$ cat src/rtl/ecc_89_err_monitor.sv
// ECC error monitor: saturating sbit/dbit/fault counters, first-error log, alarm FSM with registered irq.
// Latency: counters, log and irq update on the edge that samples the event, visible next cycle.
// Backpressure: none, every qualified read is accepted. Optional ECC_MON_ADDR_LOG_EN adds first_err_addr capture.
module ecc_89_err_monitor #(
    parameter int ADDR_WIDTH = 10,
    parameter int CNT_WIDTH  = 8
) (
    input  logic                  clk,
    input  logic                  rst_n,
    input  logic                  rd_vld,
    input  logic [ADDR_WIDTH-1:0] rd_addr,
    input  logic                  sbit_err,
    input  logic                  dbit_err,
    input  logic                  ecc_fault,
    input  logic [CNT_WIDTH-1:0]  sbit_thr,
    input  logic                  clr_req,
    output logic                  clr_ack,
    output logic [CNT_WIDTH-1:0]  sbit_cnt,
    output logic [CNT_WIDTH-1:0]  dbit_cnt,
    output logic [CNT_WIDTH-1:0]  fault_cnt,
    output logic [ADDR_WIDTH-1:0] first_err_addr,
    output logic [1:0]            first_err_type,
    output logic                  irq
);

    typedef enum logic [1:0] {
        IDLE   = 2'b00,
        LOGGED = 2'b01,
        ALARM  = 2'b10
    } state_t;

    localparam logic [CNT_WIDTH-1:0] CNT_MAX = '1;

    state_t                 state;
    state_t                 state_base;
    state_t                 state_nxt;
    logic                   clr_req_q;
    logic                   clr_fire;
    logic                   sbit_ev;
    logic                   dbit_ev;
    logic                   fault_ev;
    logic                   any_ev;
    logic                   log_first;
    logic                   alarm_trig;
    logic [1:0]             ev_type;
    logic [CNT_WIDTH-1:0]   sbit_base;
    logic [CNT_WIDTH-1:0]   dbit_base;
    logic [CNT_WIDTH-1:0]   fault_base;
    logic [CNT_WIDTH-1:0]   sbit_nxt;
    logic [CNT_WIDTH-1:0]   dbit_nxt;
    logic [CNT_WIDTH-1:0]   fault_nxt;

    // Clear acts on the rising edge of clr_req; an event on that same edge lands on the cleared state.
    assign clr_fire = clr_req & ~clr_req_q;

    always_comb begin
        sbit_ev    = rd_vld & sbit_err;
        dbit_ev    = rd_vld & dbit_err;
        fault_ev   = rd_vld & ecc_fault;
        any_ev     = sbit_ev | dbit_ev | fault_ev;

        sbit_base  = clr_fire ? '0 : sbit_cnt;
        dbit_base  = clr_fire ? '0 : dbit_cnt;
        fault_base = clr_fire ? '0 : fault_cnt;
        state_base = clr_fire ? IDLE : state;

        sbit_nxt   = (sbit_ev  && sbit_base  != CNT_MAX) ? sbit_base  + 1'b1 : sbit_base;
        dbit_nxt   = (dbit_ev  && dbit_base  != CNT_MAX) ? dbit_base  + 1'b1 : dbit_base;
        fault_nxt  = (fault_ev && fault_base != CNT_MAX) ? fault_base + 1'b1 : fault_base;

        if (fault_ev) begin
            ev_type = 2'b11;
        end else if (dbit_ev) begin
            ev_type = 2'b10;
        end else begin
            ev_type = 2'b01;
        end

        log_first  = any_ev && (state_base == IDLE);
        // Threshold is only evaluated against a fresh sbit event, so a thr change alone never moves irq.
        alarm_trig = dbit_ev || fault_ev ||
                     (sbit_ev && (sbit_thr != '0) && (sbit_nxt >= sbit_thr));

        if (alarm_trig) begin
            state_nxt = ALARM;
        end else if (log_first) begin
            state_nxt = LOGGED;
        end else begin
            state_nxt = state_base;
        end
    end

    always_ff @(posedge clk or negedge rst_n) begin
        if (!rst_n) begin
            state          <= IDLE;
            clr_req_q      <= 1'b0;
            clr_ack        <= 1'b0;
            sbit_cnt       <= '0;
            dbit_cnt       <= '0;
            fault_cnt      <= '0;
            first_err_type <= 2'b00;
            irq            <= 1'b0;
        end else begin
            state     <= state_nxt;
            clr_req_q <= clr_req;
            clr_ack   <= clr_fire;
            sbit_cnt  <= sbit_nxt;
            dbit_cnt  <= dbit_nxt;
            fault_cnt <= fault_nxt;
            irq       <= (state_nxt == ALARM);
            if (log_first) begin
                first_err_type <= ev_type;
            end else if (clr_fire) begin
                first_err_type <= 2'b00;
            end
        end
    end

`ifdef ECC_MON_ADDR_LOG_EN
    always_ff @(posedge clk or negedge rst_n) begin
        if (!rst_n) begin
            first_err_addr <= '0;
        end else if (log_first) begin
            first_err_addr <= rd_addr;
        end else if (clr_fire) begin
            first_err_addr <= '0;
        end
    end
`else
    assign first_err_addr = '0;

    logic unused_addr;
    assign unused_addr = ^rd_addr;
`endif

endmodule

$ cat config.mk
export PLATFORM = asap7
export DESIGN_NAME = ecc_89_err_monitor
export DESIGN_NICKNAME = d
export VERILOG_FILES = /design/src/rtl/ecc_89_err_monitor.sv
export SDC_FILE = /design/constraint.sdc
export NUM_CORES = 1
export LEC_CHECK = 0
export BUFFER_PORTS_ARGS = -buffer_cell BUFx2_ASAP7_75t_R
export CELL_PAD_IN_SITES_DETAIL_PLACEMENT = 1
export CELL_PAD_IN_SITES_GLOBAL_PLACEMENT = 2
export CORE_UTILIZATION = 36
export CORNER = WC
export CTS_CLUSTER_DIAMETER = 40
export CTS_CLUSTER_SIZE = 8
export DETAILED_ROUTE_END_ITERATION = 6
export PLACE_DENSITY_LB_ADDON = 0.15
export SLEW_MARGIN = 20
export SYNTH_ARGS = -nofsm -noshare
export SYNTH_HDL_FRONTEND = slang
export SYNTH_SLANG_ARGS = --single-unit
$ cat constraint.sdc
# times in ps, capacitances in fF
create_clock -name clk -period 1280 [get_ports clk]
set_clock_uncertainty 15 [all_clocks]
set_input_delay 64 -clock clk [delete_from_list [all_inputs] [get_ports clk]]
set_output_delay 64 -clock clk [all_outputs]
set_load 10 [all_outputs]
==> flow_metrics.py, run 1 <==
metrics = {
    "run_status": {
        "outcome": "finished, final reports clean",
    },
    "worst_setup_path": {
        "cp.arrival_ps": 744,
        "worstReg2RegStart": "clr_req_q",
        "critPathLaunchType": "flip-flop",
        "criticalPathCategory": "flip-flop to flip-flop",
        "slowest_stage": "DFFASRHQNx1",
        "worstSetupEndpointType": "flip-flop",
        "slowest_delay_ps": 166,
        "reg2reg_slack_ps": 570,
        "critPathCapture": "state[1]",
        "worst_ep_required_time_ps": 1314,
        "worst_r2r_path_depth": 8,
        "cp_max_fo": 17,
        "path_common_cell": "OR4x1",
        "critical_path.startpoint": "clr_req_q",
        "worstReg2RegEnd": "state[1]",
        "cell_chain_of_the_critical_path": "NAND2x2, INVx2, OR4x1, OR4x1, OA21x2, OA211x2, OAI21x1, AO221x2",
    },
    "global_route": {
        "grt-ovfl-total": 0,
        "largest_net_degree_at_the_start_of_global_routing": 32,
        "first_global_vias": 2217,
        "grt_first_pass_wirelength_um": 1037,
        "grtUsageTotal": 0.06569,
    },
    "clock_tree": {
        "clock-root-buffer": "BUFx2",
        "cts-buffers-inserted": 5,
        "cts_tree": "built",
        "cts_post_setup_buffers_inserted": 0,
        "cts_num_sinks": 31,
        "clock_tree.htree_level_count": 2,
        "cts-hold-fix-buffers": 1,
        "cts_resized": 0,
        "clock_latency_on_the_worst_skew_pair_ps": 75,
        "clk_pin_slew_worst_paths_ps": 44,
        "ctsLongestPathBuffers": 2,
    },
    "timing": {
        "timing.fmax_mhz": 1409,
        "max-slew-margin-rel": 0.3338,
        "rsz0062_at_grt": "no",
        "slew_viol_final": 0,
        "hold_violations": 0,
        "setup-violations-final": 0,
        "setup-tns-final_ps": 0,
        "worst_pin_slew_ps": 213.2,
        "min_period_ps": 709.8,
        "timing.final.crit_share": 0.5545,
        "whs_ps": 6.293,
    },
    "detailed_routing": {
        "drc_errors": 0,
        "dr_total_vias": 2246,
        "finalWirelength_um": 639,
        "avgViaCountPerCell": 6.087,
        "drtIter0Drc": 50,
        "first_pass_iters": 3,
        "detail_route.wl_per_cell_um": 1.732,
        "ant_nets": 0,
    },
    "placed_design": {
        "routabilityCongestion": 0.5157,
        "placed_cells": 360,
        "dp_hpwl_um": 484.7,
        "portBuffers": 42,
    },
    "logic_synthesis": {
        "ys_warn_count": 1,
        "synthCells": 229,
        "syn_area_per_cell_um2": 0.1313,
        "synth-seq-area-share": 0.3909,
        "post_synth_instance_area_um2": 30.06,
        "async_reset_ff_frac": 1.000,
        "synth_flop_cell": "DFFASRHQNx1",
        "ys_ff_latch": 31,
        "number_of_distinct_library_cells_after_synthesis": 38,
    },
    "pwr": {
        "vdd_ir_drop_max_v": 0.0003604,
        "powerDensity_nw_per_um2": 1590,
        "total_power_mw": 0.05762,
        "power_leakage_nw": 368.9,
    },
    "final_layout": {
        "area.sequential_um2": 11.75,
        "syn_to_final_growth_pct": 20.51,
        "multi_input_comb_area_um2": 15.09,
        "finish.cell_count_without_fillers": 369,
        "num-nets-final": 327,
        "layout-drive-gt1-share": 0.3168,
        "fill_cells": 570,
        "layout_utilization": 0.4482,
        "insertedDiodeCount": 0,
    },
    "floorplanning": {
        "floorplan.die.height_um": 11.14,
        "core-area_um2": 80.83,
        "floorplan.initialDensity": 0.3719,
        "die_area_um2": 124.1,
        "placement_rows": 33,
        "ios": 63,
        "chipWidth_um": 11.14,
    },
    "min_path": {
        "worstHoldPathType": "input pin to async pin",
    },
    "flow_run": {
        "max-cap-violations": 0,
    },
}
==> cell type report <==
class,count,area share
inverter,41,0.05030
sequential,31,0.3243
timing repair buffer,43,0.08652
clock buffer,8,0.01972
tap,66,0.05312
multi-input combinational,139,0.4165
tie,41,0.04950
==> metal layers <==
| metal | part of all wire | routed length [um] | up-vias | global-route usage |
|---|---|---|---|---|
| M3 | 0.46 | 297 | 113 | 0.1237 |
| M7 | 0 | 0 | - | 0 |
| M5 | 0.045 | 29 | 0 | 0.02408 |
| M6 | 0 | 0 | 0 | 0 |
| M4 | 0.085 | 54 | 33 | 0.02613 |
| M1 | - | - | 864 | - |
| M2 | 0.40 | 257 | 1236 | 0.1482 |
==> cells by family (layout without fill, tap and decap cells) <==
kind of cell,count (synthesis),count (layout),synth area share
AOI/OAI and AO/OA,55,55,0.2051
xor gates and xnor gates,11,11,0.05917
adders and majority gates,1,1,0.004365
buffers and inverters,57,92,0.1043
DFF,31,31,0.3909
other,2,41,0.002910
and+or+nand+nor,72,72,0.2333
==> flip-flops by register name, indices dropped and copies added, names as in the netlist <==
name / flops
first_err_type: 2
sbit_cnt: 8
clr_ack: 1
state: 2
dbit_cnt: 8
irq: 1
clr_req_q: 1
fault_cnt: 8
==> cells in the final DEF (no fill, tap or decap), types with 9 or more instances in the layout <==
cell type,netlist,routed
INVx1,39,39
XNOR2x2,10,10
DFFASRHQNx1,31,31
AND2x2,9,9
AND3x1,11,11
TIEHIx1,1,31
TIELOx1,1,10
BUFx2,14,50
AO21x1,22,22
NAND2x1,10,10
==> worst min-delay path by stage <==
stage                startpoint     endpoint  slack, ps  cells past startpoint
finish                    rst_n  dbit_cnt[3]          6                      1
global route              rst_n  sbit_cnt[6]          8                      1
CTS                       rst_n  sbit_cnt[6]          8                      1
detailed placement  dbit_cnt[7]  dbit_cnt[7]         74                      1
global placement    dbit_cnt[7]  dbit_cnt[7]         73                      1
floorplan                 rst_n      clr_ack         21                      0
==> per-stage QoR <==
step,worst slack [ps],cell area [um^2]
finish,570.2,36.23
global route,550.9,36.23
CTS,570.7,36.23
detailed placement,576.0,35.44
global placement,578.3,35.44
floorplan,752.0,31.77
==> critical path, delay by kind of cell (launching register included) <==
family / cells / cell delay [ps]
flip-flops: 1 / 166
AO/OA/AOI/OAI: 4 / 163
AND/OR/NAND/NOR: 3 / 255
buffers and inverters: 1 / 81
==> cells in the mapped netlist, types with 2 or more instances <==
| cell | instances | area share |
|---|---|---|
| XNOR2x2 | 10 | 0.053 |
| OA211x2 | 5 | 0.019 |
| OR3x1 | 8 | 0.023 |
| AND4x1 | 2 | 0.0068 |
| DFFASRHQNx1 | 31 | 0.39 |
| AO22x1 | 2 | 0.0087 |
| NAND2x1 | 10 | 0.029 |
| INVx1 | 39 | 0.057 |
| BUFx6f | 2 | 0.0097 |
| OR5x1 | 4 | 0.016 |
| BUFx2 | 14 | 0.034 |
| NAND2x2 | 2 | 0.0097 |
| AOI21x1 | 3 | 0.012 |
| AOI211x1 | 4 | 0.023 |
| NAND3x1 | 2 | 0.011 |
| AND2x2 | 9 | 0.026 |
| INVx2 | 2 | 0.0039 |
| AND3x1 | 11 | 0.032 |
| OR2x2 | 4 | 0.012 |
| OR4x1 | 7 | 0.024 |
| OAI21x1 | 8 | 0.031 |
| AO21x1 | 22 | 0.064 |
| NOR2x1 | 8 | 0.023 |
| OA21x2 | 6 | 0.020 |
==> report_power, final <==
part | total [mW] | internal, mW | leakage (nW) | switching [mW]
logic | 0.0228 | 0.00743 | 295 | 0.0151
clock network | 0.0144 | 0.00684 | 10.8 | 0.00756
registers | 0.0204 | 0.0178 | 63.1 | 0.00253
total | 0.0576 | 0.0321 | 369 | 0.0252
(Power assumes the default switching activity.)
==> inputs of run 2 (changes only) <==
- ABC_AREA: not set -> 1
- CORE_UTILIZATION: 36 -> 34
- clock period: 1280 -> 699 ps (I/O delays scaled with it)
==> flow_metrics.py, run 2 <==
metrics = {
    "run_status": {
        "outcome": "complete, but fails checks",
        "violations": "negative hold slack",
    },
    "detailed_routing": {
        "detail_route.wl_per_cell_um": 1.553,
        "dr_total_vias": 2208,
        "avgViaCountPerCell": 5.479,
        "drtIter0Drc": 29,
        "first_pass_iters": 4,
        "finalWirelength_um": 626,
        "drc_errors": 0,
        "ant_nets": 0,
    },
    "pwr": {
        "total_power_mw": 0.1065,
        "power_leakage_nw": 397.1,
        "powerDensity_nw_per_um2": 2766,
        "power.share.combinational": 0.422,
        "vdd_ir_drop_max_v": 0.0007715,
        "power.net_switching_mw": 0.04802,
        "clock_power_share": 0.252,
        "seq_power_share": 0.326,
        "power.switching_fraction": 0.4509,
        "internal_power_mw": 0.05809,
    },
    "placed_design": {
        "portBuffers": 42,
        "placed_cells": 391,
        "routabilityCongestion": 0.5311,
        "dp_hpwl_um": 510,
        "dpl_worst_slack_ps": 57.63,
    },
    "logic_synthesis": {
        "ys_warn_count": 1,
        "synthCells": 252,
        "post_synth_instance_area_um2": 31.93,
        "syn_area_per_cell_um2": 0.1267,
        "yosysTopAreaCell": "DFFASRHQNx1",
        "netlist.area_leader.share": 0.3680,
        "synth.cells.most_frequent": "INVx1, DFFASRHQNx1, AND2x2",
        "ys_ff_latch": 31,
        "post-synth-top-count-cell": "INVx1",
        "synth-seq-area-share": 0.3680,
        "synth_flop_cell": "DFFASRHQNx1",
        "number_of_distinct_library_cells_after_synthesis": 30,
        "async_reset_ff_frac": 1.000,
        "synth_top_cells_by_area": "DFFASRHQNx1, AND2x2, NAND2x1",
    },
    "global_route": {
        "grt-ovfl-total": 0,
        "first_global_vias": 2329,
        "grt_first_pass_wirelength_um": 1057,
        "grtUsageTotal": 0.05979,
        "largest_net_degree_at_the_start_of_global_routing": 32,
    },
    "final_layout": {
        "largestRegisters": "dbit_cnt: 8 flops, fault_cnt: 8 flops, sbit_cnt: 8 flops",
        "layout-drive-gt1-share": 0.3123,
        "num-nets-final": 357,
        "layout.cells.most_common": "BUFx2",
        "syn_to_final_growth_pct": 20.59,
        "final_cell_mix": "BUFx2, INVx1, DFFASRHQNx1, TIEHIx1, AND2x2",
        "insertedDiodeCount": 0,
        "finish.cell_count_without_fillers": 403,
    },
    "worst_setup_path": {
        "critPathLaunchType": "flip-flop",
        "criticalPathCategory": "flip-flop to flip-flop",
        "path_common_cell": "AOI21x1",
        "slowest_stage": "DFFASRHQNx1",
        "cell_chain_of_the_critical_path": "AOI21x1, NAND2x2, NOR2x2, AOI21x1, NAND2x2, OAI21x1, XOR2x1, NOR2x1, AOI21x1, OAI21x1, AOI21x1, AND2x4",
        "worst_ep_required_time_ps": 733,
        "worstSetupEndpointType": "flip-flop",
        "cp.arrival_ps": 676,
        "cp_max_fo": 8,
        "slowest_delay_ps": 148,
    },
    "floorplanning": {
        "placement_rows": 35,
        "floorplan.initialDensity": 0.3515,
        "ios": 63,
        "die_area_um2": 136.7,
        "chipWidth_um": 11.69,
        "floorplan.die.height_um": 11.69,
        "core-area_um2": 90.83,
    },
    "timing": {
        "slew_viol_final": 0,
        "timing.fmax_mhz": 1558,
        "hold_violations": 4,
        "setup-tns-final_ps": 0,
        "min_period_ps": 641.8,
        "whs_ps": -1.561,
        "timing.final.crit_share": 0.9182,
        "max-slew-margin-rel": 0.3298,
        "worst_pin_slew_ps": 214.5,
        "post_route_worst_setup_slack_ps": 57.17,
        "setup-violations-final": 0,
        "rsz0062_at_grt": "no",
    },
    "clock_tree": {
        "clk_pin_slew_worst_paths_ps": 48,
        "clock_latency_on_the_worst_skew_pair_ps": 75,
        "ctsLongestPathBuffers": 2,
        "cts_num_sinks": 31,
        "clock-root-buffer": "BUFx2",
        "clock_tree.htree_level_count": 2,
        "cts-buffers-inserted": 5,
        "cts_tree": "built",
    },
    "flow_run": {
        "max-cap-violations": 0,
    },
    "min_path": {
        "worstHoldPathType": "input pin to async pin",
    },
}
[run 2: cell count changes in the layout (fill, tap and decap cells not counted), moves of 5 or more]
cell and change:
AO21x1 -11, OR4x1 -5, NAND2x1 +15, BUFx2 +5
XNOR2x2 -6, NOR2x1 +9, OR3x1 -7, XOR2x2 +6
INVx1 +10, AOI21x1 +12, AND2x2 +17
[run 2: what timing repair did]
action / 4_1_cts / 5_1_grt
resized for setup: 0 / 0
hold buffers: 4 / 0
endpoints found under the hold margin: 33 / 0
setup buffers: 0 / 0
[run 2: stage by stage]
step / utilization / instance area [um^2] / hold WS [ps]
after floorplan: - / 33.64 / -8.298
after global placement: 0.4128 / 37.50 / 55.29
after detailed placement: 0.4128 / 37.50 / 55.46
after CTS: 0.4239 / 38.51 / 0.8524
after global routing: 0.4239 / 38.51 / 1.456
final: 0.4239 / 38.51 / -1.561
[run 2: routing by layer]
layer	GRT usage	wire length, um	up-vias
M7	0	0	-
M6	0	0	0
M5	0.02648	38	0
M4	0.01793	34	40
M3	0.1192	296	69
M2	0.1291	256	1210
M1	-	-	889
[run 2: cell families (layout without fill, tap and decap cells)]
kind of cell,after synthesis,in the layout,share of synthesized area
buffers and inverters,65,107,0.1151
AO/OA/AOI/OAI,50,50,0.1763
XOR/XNOR,11,11,0.05571
other,2,41,0.002740
flip-flops,31,31,0.3680
AND/OR/NAND/NOR,93,93,0.2822
[run 2: worst paths after layout]
check	depth (start not counted)	from	slack, ps	end
max in group asynchronous	2	rst_n	616	fault_cnt[4]
hold / removal	2	rst_n	-2	dbit_cnt[3]
setup / recovery	12	clr_req_q	57	state[0]
min in group clk	4	rd_vld	25	first_err_type[1]
hold reg to reg	2	first_err_type[1]	87	first_err_type[1]
setup reg to reg	12	clr_req_q	57	state[0]
[run 2: power by group through the flow]
| stage | clock network [mW] | registers [mW] | logic (mW) |
|---|---|---|---|
| global placement | 0 | 0.0356 | 0.0448 |
| detailed placement | 0 | 0.0356 | 0.0450 |
| global route | 0.0288 | 0.0350 | 0.0471 |
| finish | 0.0269 | 0.0347 | 0.0450 |
| floorplan | 0 | 0.0352 | 0.0380 |
| CTS | 0.0277 | 0.0347 | 0.0454 |
[run 2: worst max-delay path, delay by kind of cell (launching register included)]
family,cells,cell delay (ps)
compound gates,6,240
simple gates,5,169
flops,1,148
xor+xnor,1,39
[run 2: area by class of cell]
| cell class | instances | area (um^2) |
|---|---|---|
| Sequential cell | 31 | 11.75 |
| Multi-Input combinational cell | 154 | 16.42 |
| Timing Repair Buffer | 49 | 3.587 |
| Tap cell | 70 | 2.041 |
| Clock buffer | 8 | 0.7144 |
| Tie cell | 41 | 1.793 |
| Inverter | 50 | 2.202 |
| Fill cell | 645 | 52.33 |
==> inputs of run 3 (changes only) <==
- CELL_PAD_IN_SITES_DETAIL_PLACEMENT: 1 -> 0
- CELL_PAD_IN_SITES_GLOBAL_PLACEMENT: 2 -> 1
- CORE_UTILIZATION: 34 -> 42
- SLEW_MARGIN: 20 -> not set
==> flow_metrics.py, run 3 (synthesis results as in run 2) <==
metrics = {
    "pwr": {
        "power.share.combinational": 0.414,
        "power_leakage_nw": 400.6,
        "total_power_mw": 0.1089,
        "powerDensity_nw_per_um2": 2828,
        "seq_power_share": 0.319,
        "internal_power_mw": 0.06031,
        "vdd_ir_drop_max_v": 0.0007186,
        "power.switching_fraction": 0.4427,
        "power.net_switching_mw": 0.04823,
        "clock_power_share": 0.268,
    },
    "final_layout": {
        "syn_to_final_growth_pct": 20.64,
        "layout.cells.most_common": "BUFx2",
        "postLayoutCellArea_um2": 38.52,
        "largestRegisters": "dbit_cnt: 8 flops, fault_cnt: 8 flops, sbit_cnt: 8 flops",
        "layout-drive-gt1-share": 0.3164,
        "final_cell_mix": "BUFx2, INVx1, DFFASRHQNx1, TIEHIx1, AND2x2",
        "num-nets-final": 359,
        "layout_utilization": 0.5327,
        "insertedDiodeCount": 0,
    },
    "floorplanning": {
        "chipWidth_um": 10.72,
        "floorplan.die.height_um": 10.72,
        "placement_rows": 31,
        "floorplan.initialDensity": 0.4415,
        "ios": 63,
        "die_area_um2": 114.9,
        "core-area_um2": 72.32,
    },
    "clock_tree": {
        "cts_num_sinks": 31,
        "clk_pin_slew_worst_paths_ps": 50,
        "cts_post_setup_buffers_inserted": 0,
        "cts-buffers-inserted": 5,
        "cts_resized": 0,
        "cts-hold-fix-buffers": 7,
        "clock_tree.htree_level_count": 2,
        "clock_latency_on_the_worst_skew_pair_ps": 77,
        "ctsLongestPathBuffers": 2,
        "clock-root-buffer": "BUFx2",
        "cts_tree": "built",
    },
    "worst_setup_path": {
        "cp.arrival_ps": 688,
        "cell_chain_of_the_critical_path": "AOI21x1, NAND2x2, NOR2x2, AOI21x1, NAND2x2, OAI21x1, XOR2x1, NOR2x1, AOI21x1, OAI21x1, AOI21x1, AND2x4",
        "path_common_cell": "AOI21x1",
        "slowest_delay_ps": 157,
        "critPathLaunchType": "flip-flop",
        "worst_ep_required_time_ps": 730,
        "worstReg2RegStart": "clr_req_q",
        "slowest_stage": "DFFASRHQNx1",
        "criticalPathCategory": "flip-flop to flip-flop",
        "cp_max_fo": 9,
        "worstSetupEndpointType": "flip-flop",
        "critical_path.startpoint": "clr_req_q",
    },
    "min_path": {
        "worstHoldPathType": "input pin to async pin",
    },
    "timing": {
        "whs_ps": 4.591,
        "timing.final.crit_share": 0.9400,
        "timing.fmax_mhz": 1522,
        "max-slew-margin-rel": 0.5183,
        "setup-tns-final_ps": 0,
        "worst_pin_slew_ps": 154.2,
        "rsz0062_at_grt": "no",
        "hold_violations": 0,
        "setup-violations-final": 0,
        "min_period_ps": 657.1,
        "slew_viol_final": 0,
    },
    "detailed_routing": {
        "detail_route.wl_per_cell_um": 1.441,
        "drtIter0Drc": 36,
        "dr_total_vias": 2224,
        "avgViaCountPerCell": 5.602,
        "drc_errors": 0,
        "finalWirelength_um": 572,
        "ant_nets": 0,
        "first_pass_iters": 3,
    },
    "global_route": {
        "grt_first_pass_wirelength_um": 971,
        "largest_net_degree_at_the_start_of_global_routing": 24,
        "grtUsageTotal": 0.06716,
        "first_global_vias": 2207,
        "grt-ovfl-total": 0,
    },
    "placed_design": {
        "dp_hpwl_um": 460.3,
        "portBuffers": 42,
        "placement.cell_area_um2": 37.19,
        "routabilityCongestion": 0.5254,
    },
    "flow_run": {
        "max-cap-violations": 0,
    },
    "run_status": {
        "outcome": "finished, final reports clean",
    },
}
-- run 3: cell count changes in the layout (fill, tap and decap cells not counted), sizes merged --
cell,delta
BUF,+1
INV,+1
-- run 3: area by class of cell --
class	instances	area [um^2]
tie cells	41	1.793
fillers	446	33.80
clock buffers	7	0.7436
inverters	50	2.202
repair buffers	51	3.732
clock inverters	1	0.07290
flip-flops and latches	31	11.75
multi-input cells	154	16.42
well taps	62	1.808
-- run 3: worst paths after layout --
kind / endpoint / slack [ps] / cells past startpoint
worst max-delay path: state[0] / 42 / 12
worst min-delay path: fault_cnt[1] / 5 / 4
worst max register to register: state[0] / 42 / 12
worst min register to register: first_err_type[1] / 84 / 2
max in group asynchronous: sbit_cnt[2] / 533 / 5
min in group clk: fault_cnt[0] / 20 / 4
-- run 3: worst max-delay path: cells and delay by family, from the launching register on --
family | cells | cell delay [ps]
xor+xnor | 1 | 46
simple gates | 5 | 167
compound gates | 6 | 237
flops | 1 | 157
-- run 3: metrics by stage --
step / setup slack, ps / instances
floorplan: 78.40 / 291
global placement: 57.51 / 382
detailed placement: 53.20 / 382
CTS: 36.49 / 397
global route: 3.301 / 397
finish: 41.95 / 397
-- run 3: power groups by stage --
stage	combinational (mW)	sequential, mW	clock [mW]
6_report	0.0451	0.0347	0.0292
5_1_grt	0.0472	0.0350	0.0311
4_1_cts	0.0455	0.0347	0.0299
3_5_place_dp	0.0448	0.0356	0
3_3_place_gp	0.0447	0.0356	0
2_1_floorplan	0.0380	0.0352	0
-- run 3: metal layers --
layer | vias up | global-route usage | wire (um)
M2 | 1193 | 0.1486 | 230
M4 | 35 | 0.03029 | 54
M3 | 103 | 0.1288 | 262
M5 | 0 | 0.02138 | 25
M6 | 0 | 0 | 0
M7 | - | 0 | 0
M1 | 893 | - | -
